--- src/rtl/sort4_ctrl_pkg.sv ---
// Shared types and constants for the four-entry sort engine.
package sort4_ctrl_pkg;
  localparam int SORT_W = 4;
  localparam int SORT_N = 4;

  localparam logic ORD_ASC  = 1'b0;
  localparam logic ORD_DESC = 1'b1;

  typedef enum logic [1:0] {
    S_LOAD  = 2'd0,
    S_SORT  = 2'd1,
    S_DRAIN = 2'd2
  } state_t;
endpackage

--- src/rtl/sort4_ctrl_if.sv ---
// Input and output key streams of the sort engine; slave is the engine side.
interface sort4_ctrl_if;
  logic                             in_valid;
  logic                             in_ready;
  logic [sort4_ctrl_pkg::SORT_W-1:0] in_data;
  logic                             in_desc;
  logic                             out_valid;
  logic                             out_ready;
  logic [sort4_ctrl_pkg::SORT_W-1:0] out_data;

  modport slave (
    input  in_valid, in_data, in_desc, out_ready,
    output in_ready, out_valid, out_data
  );

  modport master (
    output in_valid, in_data, in_desc, out_ready,
    input  in_ready, out_valid, out_data
  );
endinterface

--- src/rtl/sort4_ctrl_comp_4bit.sv ---
// The team's 4-bit magnitude comparator: G2 = P>Q, L2 = P<Q, E2 = P==Q.
module comp_4bit (
  input  logic [3:0] P,
  input  logic [3:0] Q,
  output logic       G2,
  output logic       L2,
  output logic       E2
);
  assign G2 = (P > Q);
  assign L2 = (P < Q);
  assign E2 = (P == Q);
endmodule

--- src/rtl/sort4_ctrl.sv ---
// Four-entry bubble sorter: loads a batch, sorts in place with one shared
// comparator (one compare per cycle), then streams the batch out.
module sort4_ctrl
  import sort4_ctrl_pkg::*;
#(
  parameter int W = SORT_W,
  parameter int N = SORT_N
) (
  input  logic         clk,
  input  logic         rst,
  sort4_ctrl_if.slave  io,
  output logic         busy,
  output logic [2:0]   swap_cnt
);
  localparam int CW = $clog2(N);

  state_t          state, state_n;
  logic [CW-1:0]   ld_cnt, ld_cnt_n;
  logic [CW-1:0]   rd_cnt, rd_cnt_n;
  logic [CW-1:0]   pass, pass_n;
  logic [CW-1:0]   j, j_n, j1;
  logic            swp_pass, swp_pass_n;
  logic            desc, desc_n;
  logic [2:0]      swap_cnt_n;
  logic [W-1:0]    mem   [N];
  logic [W-1:0]    mem_n [N];
  logic            g, l, e;
  logic            dir_hit, do_swap;

  assign j1 = j + CW'(1);

  comp_4bit u_cmp (
    .P  (mem[j]),
    .Q  (mem[j1]),
    .G2 (g),
    .L2 (l),
    .E2 (e)
  );

  assign io.in_ready  = (state == S_LOAD);
  assign io.out_valid = (state == S_DRAIN);
  assign io.out_data  = mem[rd_cnt];
  assign busy         = (state != S_LOAD);

  always_comb begin
    state_n    = state;
    ld_cnt_n   = ld_cnt;
    rd_cnt_n   = rd_cnt;
    pass_n     = pass;
    j_n        = j;
    swp_pass_n = swp_pass;
    desc_n     = desc;
    swap_cnt_n = swap_cnt;
    mem_n      = mem;
    dir_hit    = 1'b0;
    do_swap    = 1'b0;

    case (desc)
      ORD_ASC:  dir_hit = g;
      ORD_DESC: dir_hit = l;
      default:  dir_hit = 1'b0;
    endcase

    case (state)
      S_LOAD: begin
        if (io.in_valid) begin
          mem_n[ld_cnt] = io.in_data;
          ld_cnt_n      = ld_cnt + CW'(1);
          if (ld_cnt == '0) begin
            desc_n     = io.in_desc;
            swap_cnt_n = '0;
          end
          if (ld_cnt == CW'(N - 1)) begin
            pass_n     = '0;
            j_n        = '0;
            swp_pass_n = 1'b0;
            state_n    = S_SORT;
          end
        end
      end

      S_SORT: begin
        do_swap = dir_hit && !e;
        if (do_swap) begin
          mem_n[j]   = mem[j1];
          mem_n[j1]  = mem[j];
          swap_cnt_n = swap_cnt + 3'd1;
          swp_pass_n = 1'b1;
        end
        // Early exit must see this cycle's swap, not only earlier ones in the pass.
        if (j != CW'(N - 2)) begin
          j_n = j + CW'(1);
        end else if (pass == CW'(N - 2) || !(swp_pass || do_swap)) begin
          state_n  = S_DRAIN;
          rd_cnt_n = '0;
        end else begin
          pass_n     = pass + CW'(1);
          j_n        = '0;
          swp_pass_n = 1'b0;
        end
      end

      S_DRAIN: begin
        if (io.out_ready) begin
          rd_cnt_n = rd_cnt + CW'(1);
          if (rd_cnt == CW'(N - 1)) begin
            state_n = S_LOAD;
          end
        end
      end

      default: state_n = S_LOAD;
    endcase
  end

  always_ff @(posedge clk) begin
    if (rst) begin
      state    <= S_LOAD;
      ld_cnt   <= '0;
      rd_cnt   <= '0;
      pass     <= '0;
      j        <= '0;
      swp_pass <= 1'b0;
      desc     <= ORD_ASC;
      swap_cnt <= '0;
      for (int unsigned i = 0; i < unsigned'(N); i++) begin
        mem[i] <= '0;
      end
    end else begin
      state    <= state_n;
      ld_cnt   <= ld_cnt_n;
      rd_cnt   <= rd_cnt_n;
      pass     <= pass_n;
      j        <= j_n;
      swp_pass <= swp_pass_n;
      desc     <= desc_n;
      swap_cnt <= swap_cnt_n;
      mem      <= mem_n;
    end
  end
endmodule
--- src/flat_wrapper.sv ---
// flat-port wrapper written by rule: the top's interface ports become plain ports
module sort4_ctrl_flat import sort4_ctrl_pkg::*;
#(
  parameter int W = SORT_W,
  parameter int N = SORT_N
)
  (clk, rst, busy, swap_cnt, io_in_valid, io_in_data, io_in_desc, io_out_ready, io_in_ready, io_out_valid, io_out_data);
  sort4_ctrl_if io_i ();
  input  logic clk;
  input  logic rst;
  output logic busy;
  output logic [2:0] swap_cnt;
  input wire logic [$bits(io_i.in_valid)-1:0] io_in_valid;
  input wire logic [$bits(io_i.in_data)-1:0] io_in_data;
  input wire logic [$bits(io_i.in_desc)-1:0] io_in_desc;
  input wire logic [$bits(io_i.out_ready)-1:0] io_out_ready;
  output wire logic [$bits(io_i.in_ready)-1:0] io_in_ready;
  output wire logic [$bits(io_i.out_valid)-1:0] io_out_valid;
  output wire logic [$bits(io_i.out_data)-1:0] io_out_data;
  assign io_i.in_valid = io_in_valid;
  assign io_i.in_data = io_in_data;
  assign io_i.in_desc = io_in_desc;
  assign io_i.out_ready = io_out_ready;
  assign io_in_ready = io_i.in_ready;
  assign io_out_valid = io_i.out_valid;
  assign io_out_data = io_i.out_data;
  sort4_ctrl #(.W(W), .N(N)) u_core (.clk(clk), .rst(rst), .io(io_i), .busy(busy), .swap_cnt(swap_cnt));
endmodule
--- config.mk ---
export PLATFORM = asap7
export DESIGN_NAME = sort4_ctrl_flat
export DESIGN_NICKNAME = d
export VERILOG_FILES = /design/src/rtl/sort4_ctrl_pkg.sv /design/src/rtl/sort4_ctrl_if.sv /design/src/rtl/sort4_ctrl_comp_4bit.sv /design/src/rtl/sort4_ctrl.sv /design/src/flat_wrapper.sv
export SDC_FILE = /design/constraint.sdc
export NUM_CORES = 1
export LEC_CHECK = 0
export ABC_AREA = 1
export BUFFER_PORTS_ARGS = -buffer_cell BUFx4_ASAP7_75t_R
export CAP_MARGIN = 40
export CORE_ASPECT_RATIO = 1.5
export CORE_UTILIZATION = 50
export CORNER = BC
export DETAILED_ROUTE_END_ITERATION = 10
export PLACE_DENSITY = 0.79
export SLEW_MARGIN = 20
export SYNTH_ARGS = -nofsm -noshare
export SYNTH_HDL_FRONTEND = slang
export SYNTH_SLANG_ARGS = --single-unit
--- constraint.sdc ---
# times in ps, capacitances in fF
create_clock -name clk -period 666 [get_ports clk]
set_clock_uncertainty 15 [all_clocks]
set_input_delay 66.6 -clock clk [delete_from_list [all_inputs] [get_ports clk]]
set_output_delay 66.6 -clock clk [all_outputs]
set_load 0.5 [all_outputs]
==> results of run 1 <==
-- critical path: stages (launching register included) --
cell and delay (ps):
DFFHQNx1 76, BUFx3 47, INVx3 31, NAND2x2 22, NOR2x1 17, NOR2x1 11
NAND2x1 14, NOR2x1 15, OAI21x1 17, OAI21x1 15, NAND2x1 12, AOI21x1 17
NAND2x2 19, NAND2x2 19, NAND2x2 24, OAI21x1 12, AOI21x1 12
-- area by class of cell --
class,count,share of cell area [%]
clock buffers,8,2.53
well taps,86,5.07
inverters,63,5.66
repair buffers,21,4.54
multi-input cells,304,63.9
flip-flops and latches,31,18.3
-- Yosys cell counts, types with 2 or more instances --
master	n
OA21x2	10
NOR3x1	10
AND3x1	7
AOI21x1	37
NOR2x1	60
AND2x2	8
DFFHQNx1	31
BUFx12f	3
INVx1	61
NAND3x1	8
NOR2x2	3
OA211x2	2
AO21x1	41
OAI21x1	39
BUFx2	9
BUFx6f	4
NAND2x1	54
NAND2x2	11
AO32x1	10
-- sequential cells by signal, summed over array words and instances (netlist names) --
name / flops
u_core.mem: 16
u_core.swap_cnt: 3
u_core.j: 2
u_core.ld_cnt: 2
u_core.pass: 2
u_core.rd_cnt: 2
u_core.state: 2
u_core.desc: 1
u_core.swp_pass: 1
-- cells by family after synthesis --
kind of cell | Yosys count
compound gates | 142
buf+inv | 82
flops | 31
simple gates | 162
-- layer usage --
layer / track usage (%) / share of wire (%) / up-vias
M1: - / - / 1381
M7: 0 / 0 / -
M4: 1.71 / 7.7 / 29
M6: 0 / 0 / 0
M5: 3.87 / 4.2 / 2
M2: 17.1 / 30 / 1899
M3: 22.9 / 58 / 209
-- stage by stage --
step / setup slack [ps] / utilization (%)
floorplan: 370 / -
global placement: 258 / 53.1
detailed placement: 255 / 53.4
CTS: 255 / 54.8
global route: 235 / 54.8
finish: 246 / 54.8
-- report_power, final --
part	switching, mW	total, mW	internal (mW)
sequential	0.0428	0.151	0.109
combinational	0.299	0.463	0.164
clock	0.0268	0.0767	0.0498
-- how the worst min path moves through the flow --
stage	slack, ps	cells after the start	endpoint	start
final	25	2	u_core.rd_cnt[1]	rst
after global routing	24	2	u_core.pass[0]	rst
after CTS	25	2	u_core.pass[0]	rst
after detailed placement	28	1	u_core.mem[13]	u_core.mem[13]
after global placement	28	1	u_core.mem[13]	u_core.mem[13]
after floorplan	26	1	u_core.mem[12]	u_core.mem[12]
==> results.md, run 1 <==
- Placed Area: 48.2 um^2
- WP data required: 683 ps
- First-pass DRT Iterations: 4
- Inst Count DP: 505
- Final Cycle Share: 63.1%
- Flops & latches, synth: 31
- Worst-Margin Slew: 107 ps
- Largest net degree at the start of global routing: 22
- Multi-input combinational cell area: 31.6 um^2
- ANT nets after route: 0
- Clock root buffer: BUFx4
- Worst Reg2Reg Path Length in Cells: 16
- Grt ovf: 0
- WL M4: 80 um
- Vias/cell: 6.86
- # diodes: 0
- Cell Pwr Density: 14000 mW/mm^2
- Area contributors post-synth: DFFHQNx1, NOR2x1, NAND2x1
- DRT M2 WL: 313 um
- Data arrival, critical path: 437 ps
- Unrepaired setup endpoints after global routing: no
- First DRT Iteration DRCs: 40
- Initial core utilization: 50.7%
- TritonCTS buffer count: 5
- Drt total wl: 1050 um
- Status: finished clean
- Commonest non-fill, non-tap cell in the layout: INVx1
- M3 Routed Length: 607 um
- Total power: 0.691 mW
- TritonCTS clock tree: done
- Drc violations: 0
- Cells after Synth: 417
- Post_cts resized: 0
- FF-to-FF Start: u_core.j[0]
- Maximum vdd drop: 3520 uV
- Area delta synth->final: 8.02%
- Insertion delay to the later sink of the worst-skew pair: 42 ps
- I/O Pins: 19
- Global-route wire length before repair: 1630 um
- Adder-cell share of the synthesized area: 0%
- R2R setup slack: 246 ps
- Post-CTS Setup Inserts: 0
- Syn_nets: 426
- Routed length per instance: 2.04 um
- Worst Setup EP: u_core.mem[4]
- Die width: 9.81 um
- Vias in the first global route: 3317
- Register area: 9.04 um^2
- Hpwl dp: 852 um
- MaxCap Viol Count: 0
- Fraction of layout cells with a size suffix above 1: 15.2%
- Worst flop-to-flop path endpoint: u_core.mem[4]
- Compound-Gate Fraction of Synth Area: 33.4%
- Yosys warns: 1
- Minimum hold slack: 25.2 ps
- Pins over their slew limit: 0
- Xor/xnor cell area share of the yosys netlist: 0%
- Leak: 29.7 nW
- Final instance area: 49.5 um^2
- Register area share after synthesis: 19.7%
- Cell Area, Synth: 45.8 um^2
- Worst setup path category: register to register
- CP endpoint kind: register
- Clk sinks: 31
- Post-synth top area share: 19.7%
- Post-synthesis cell type with the largest combined area: DFFHQNx1
- GPL Wtd Cong: 0.577
- Row count: 43
- Hold Path Class: primary input to register
- CTS HTree Levels: 2
- FFs w/ async S/R, synth: 0%
- Total track usage: 9.56%
- Cell variety after synth: 28
- Die Y: 13.7 um
- CTS Hold Bufs: 0
- Die ar.: 135 um^2
- Top FF cell, synth: DFFHQNx1
- Worst-path fanout max: 21
- Clock Path Buffers: 2
- Endpoints failing hold: 0
- Launch point of the worst path: u_core.j[0]
- Final setup violation count: 0
- Startpoint Class: register
- PortBufs: 18
- Period minus WS final: 420 ps
- Worst slew margin: 66.4%
- Nets: 435
- Worst-path clk slew: 16 ps
- Largest family of logic cells by synthesized area: simple AND/OR/NAND/NOR gates
- Commonest non-fill, non-tap cells in the layout: INVx1, NOR2x1, NAND2x1
- Setup TNS Final: 0 ps
- Simple-Gate Fraction of Synth Area: 35.6%
- Vias: 3520
- Filler Cell Count: 474
- Fmax: 2380 MHz
- Placeable Area: 90.3 um^2
- Synth Area per Inst: 0.110 um^2
- Non-filler cells, final: 513
(Power assumes the default switching activity.)
==> run 2: changes to the inputs <==
PLACE_DENSITY = 0.82   (was 0.79)
clock period = 360 ps   (was 666 ps; I/O delays follow)
==> results.md, run 2 (synthesized netlist as in run 1, its figures left out) <==
- Status: finished clean
- Commonest non-fill, non-tap cells in the layout: INVx1, NOR2x1, NAND2x1
- Routed length per instance: 1.82 um (-11%)
- Global-route wire length before repair: 1550 um (-5.0%)
- Most common cell on crit path: NAND2x2
- Die Y: 13.7 um (unchanged)
- Inst Count DP: 507 (+0.40%)
- Largest net degree at the start of global routing: 30 (+36%)
- Largest registers: u_core.mem x16, u_core.swap_cnt x3
- DRT M2 WL: 311 um (-0.64%)
- Register area: 9.04 um^2 (unchanged)
- Unrepaired setup endpoints after global routing: no
- Vias in the first global route: 3263 (-1.6%)
- Drc violations: 0 (unchanged)
- Period minus WS final: 333 ps (-86.9 ps)
- Insertion delay to the later sink of the worst-skew pair: 41 ps (about the same)
- Pins over their slew limit: 0 (unchanged)
- Delay-heaviest family, CP: simple AND/OR/NAND/NOR gates
- Worst-path fanout max: 29 (+38%)
- Die width: 9.81 um (unchanged)
- Fraction of layout cells with a size suffix above 1: 15.8% (+0.59 points)
- First DRT Iteration DRCs: 57 (+43%)
- Worst setup path category: register to register
- Multi-input combinational cell area: 31.6 um^2 (unchanged)
- Initial core utilization: 50.7% (unchanged)
- Hold Path Class: primary input to register
- Final Util: 54.8% (about the same)
- Worst-Margin Slew: 94.1 ps (-13.3 ps)
- Die ar.: 135 um^2 (unchanged)
- Commonest non-fill, non-tap cell in the layout: INVx1
- Post-CTS Setup Inserts: 0 (unchanged)
- CP endpoint kind: register
- WP buf/inv: 1 (-1)
- GPL Wtd Cong: 0.541 (-6.3%)
- Nets: 439 (+0.92%)
- Drt total wl: 940 um (-10%)
- Clock root buffer: BUFx4
- First-pass DRT Iterations: 2 (-2)
- Hpwl dp: 784 um (-7.9%)
- Clk sinks: 31 (unchanged)
- Vias: 3501 (-0.54%)
- Total track usage: 8.81% (-0.76 points)
- Post_cts resized: 0 (unchanged)
- Placeable Area: 90.3 um^2 (unchanged)
- Vias/cell: 6.78 (-1.1%)
- CTS HTree Levels: 2 (unchanged)
- PortBufs: 18 (unchanged)
- Max FFs per register: 16 (unchanged)
- Slowest cell on the critical path: DFFHQNx1
- Worst path cell trace: BUFx6f > NAND2x2 > NOR2x1 > NOR2x1 > NAND2x1 > NOR2x1 > OAI21x1 > OAI21x1 > NAND2x1 > AOI21x1 > NAND2x2 > NAND2x2 > NAND2x2 > OAI21x1 > AOI21x1
- WL M4: 55 um (-31%)
- M3 Routed Length: 553 um (-8.9%)
- Clock Path Buffers: 2 (unchanged)
- Largest reg by FF count: u_core.mem
- Filler Cell Count: 481 (+1.5%)
- Worst slew margin: 70.6% (+4.2 points)
- Startpoint Class: register
- WP data required: 377 ps (-306 ps)
- ANT nets after route: 0 (unchanged)
- Maximum vdd drop: 5390 uV (+53%)
- Row count: 43 (unchanged)
- Grt ovf: 0 (unchanged)
- Final Cycle Share: 92.6% (+29 points)
- I/O Pins: 19 (unchanged)
- Cell Pwr Density: 24900 mW/mm^2 (+78%)
- Endpoints failing hold: 0 (unchanged)
- Data arrival, critical path: 350 ps (-87 ps)
- Setup ws final: 26.7 ps (-219 ps)
- Pre-CTS WS: 29.2 ps (-225 ps)
- MaxCap Viol Count: 0 (unchanged)
- CP max stage delay: 47 ps (-29 ps)
- Non-filler cells, final: 516 (+0.58%)
- Leak: 29.8 nW (+0.30%)
- Area delta synth->final: 8.05% (about the same)
- TritonCTS buffer count: 5 (unchanged)
- CTS Hold Bufs: 2 (+2)
- Fmax: 3000 MHz (+26%)
- Setup TNS Final: 0 ps (unchanged)
- TritonCTS clock tree: done
- # diodes: 0 (unchanged)
- Worst-path clk slew: 15 ps (about the same)
- Final setup violation count: 0 (unchanged)
-- run 2: changes by cell type in the layout (fill, tap and decap cells not counted) --
| cell | before | now |
|---|---|---|
| BUFx4f | 0 | 1 |
| BUFx10 | 0 | 1 |
| BUFx2 | 1 | 2 |
| BUFx12 | 2 | 1 |
| BUFx6f | 0 | 2 |
| BUFx24 | 1 | 0 |
-- run 2: path summary, 6_finish.rpt --
check,startpoint,to,slack (ps),depth (start not counted)
setup / recovery,u_core.j[0],u_core.mem[6],27,15
hold / removal,rst,u_core.rd_cnt[0],6,3
setup reg to reg,u_core.j[0],u_core.mem[6],27,15
hold reg to reg,u_core.mem[14],u_core.mem[14],30,1
-- run 2: report_power, final --
group | total (mW) | switching [mW] | internal, mW
Combinational | 0.853 | 0.543 | 0.310
Sequential | 0.273 | 0.0717 | 0.201
Clock | 0.106 | 0.0473 | 0.0585
-- run 2: final cells by class --
type,count,share of cell area [%]
well taps,86,5.07
clock buffers,7,1.74
inverters,63,5.66
multi-input cells,304,63.9
repair buffers,25,5.36
flip-flops and latches,31,18.3
-- run 2: worst register-to-register path: cells and delay by family, from the launching register on --
kind                   cells  stage delay [ps]
and+or+nand+nor            9              157
AOI/OAI and AO/OA          5               73
DFF                        1               47
buffers and inverters      1               33
-- run 2: metal layers --
layer  GRT usage (%)  vias to the layer above  share of wire, %
M3              21.1                      158                59
M1                 -                     1388                 -
M2              16.7                     1936                33
M6                 0                        0                 0
M7                 0                        -                 0
M5              2.44                        0               2.1
M4              1.62                       19               5.9
-- run 2: stage by stage --
step	total power [mW]	hold slack, ps	instance area (um^2)
after global routing	1.27	5.43	49.5
final	1.23	5.96	49.5
after CTS	1.23	5.46	49.5
after floorplan	1.04	25.8	45.8
after global placement	1.12	29.0	48.3
after detailed placement	1.13	29.1	48.5
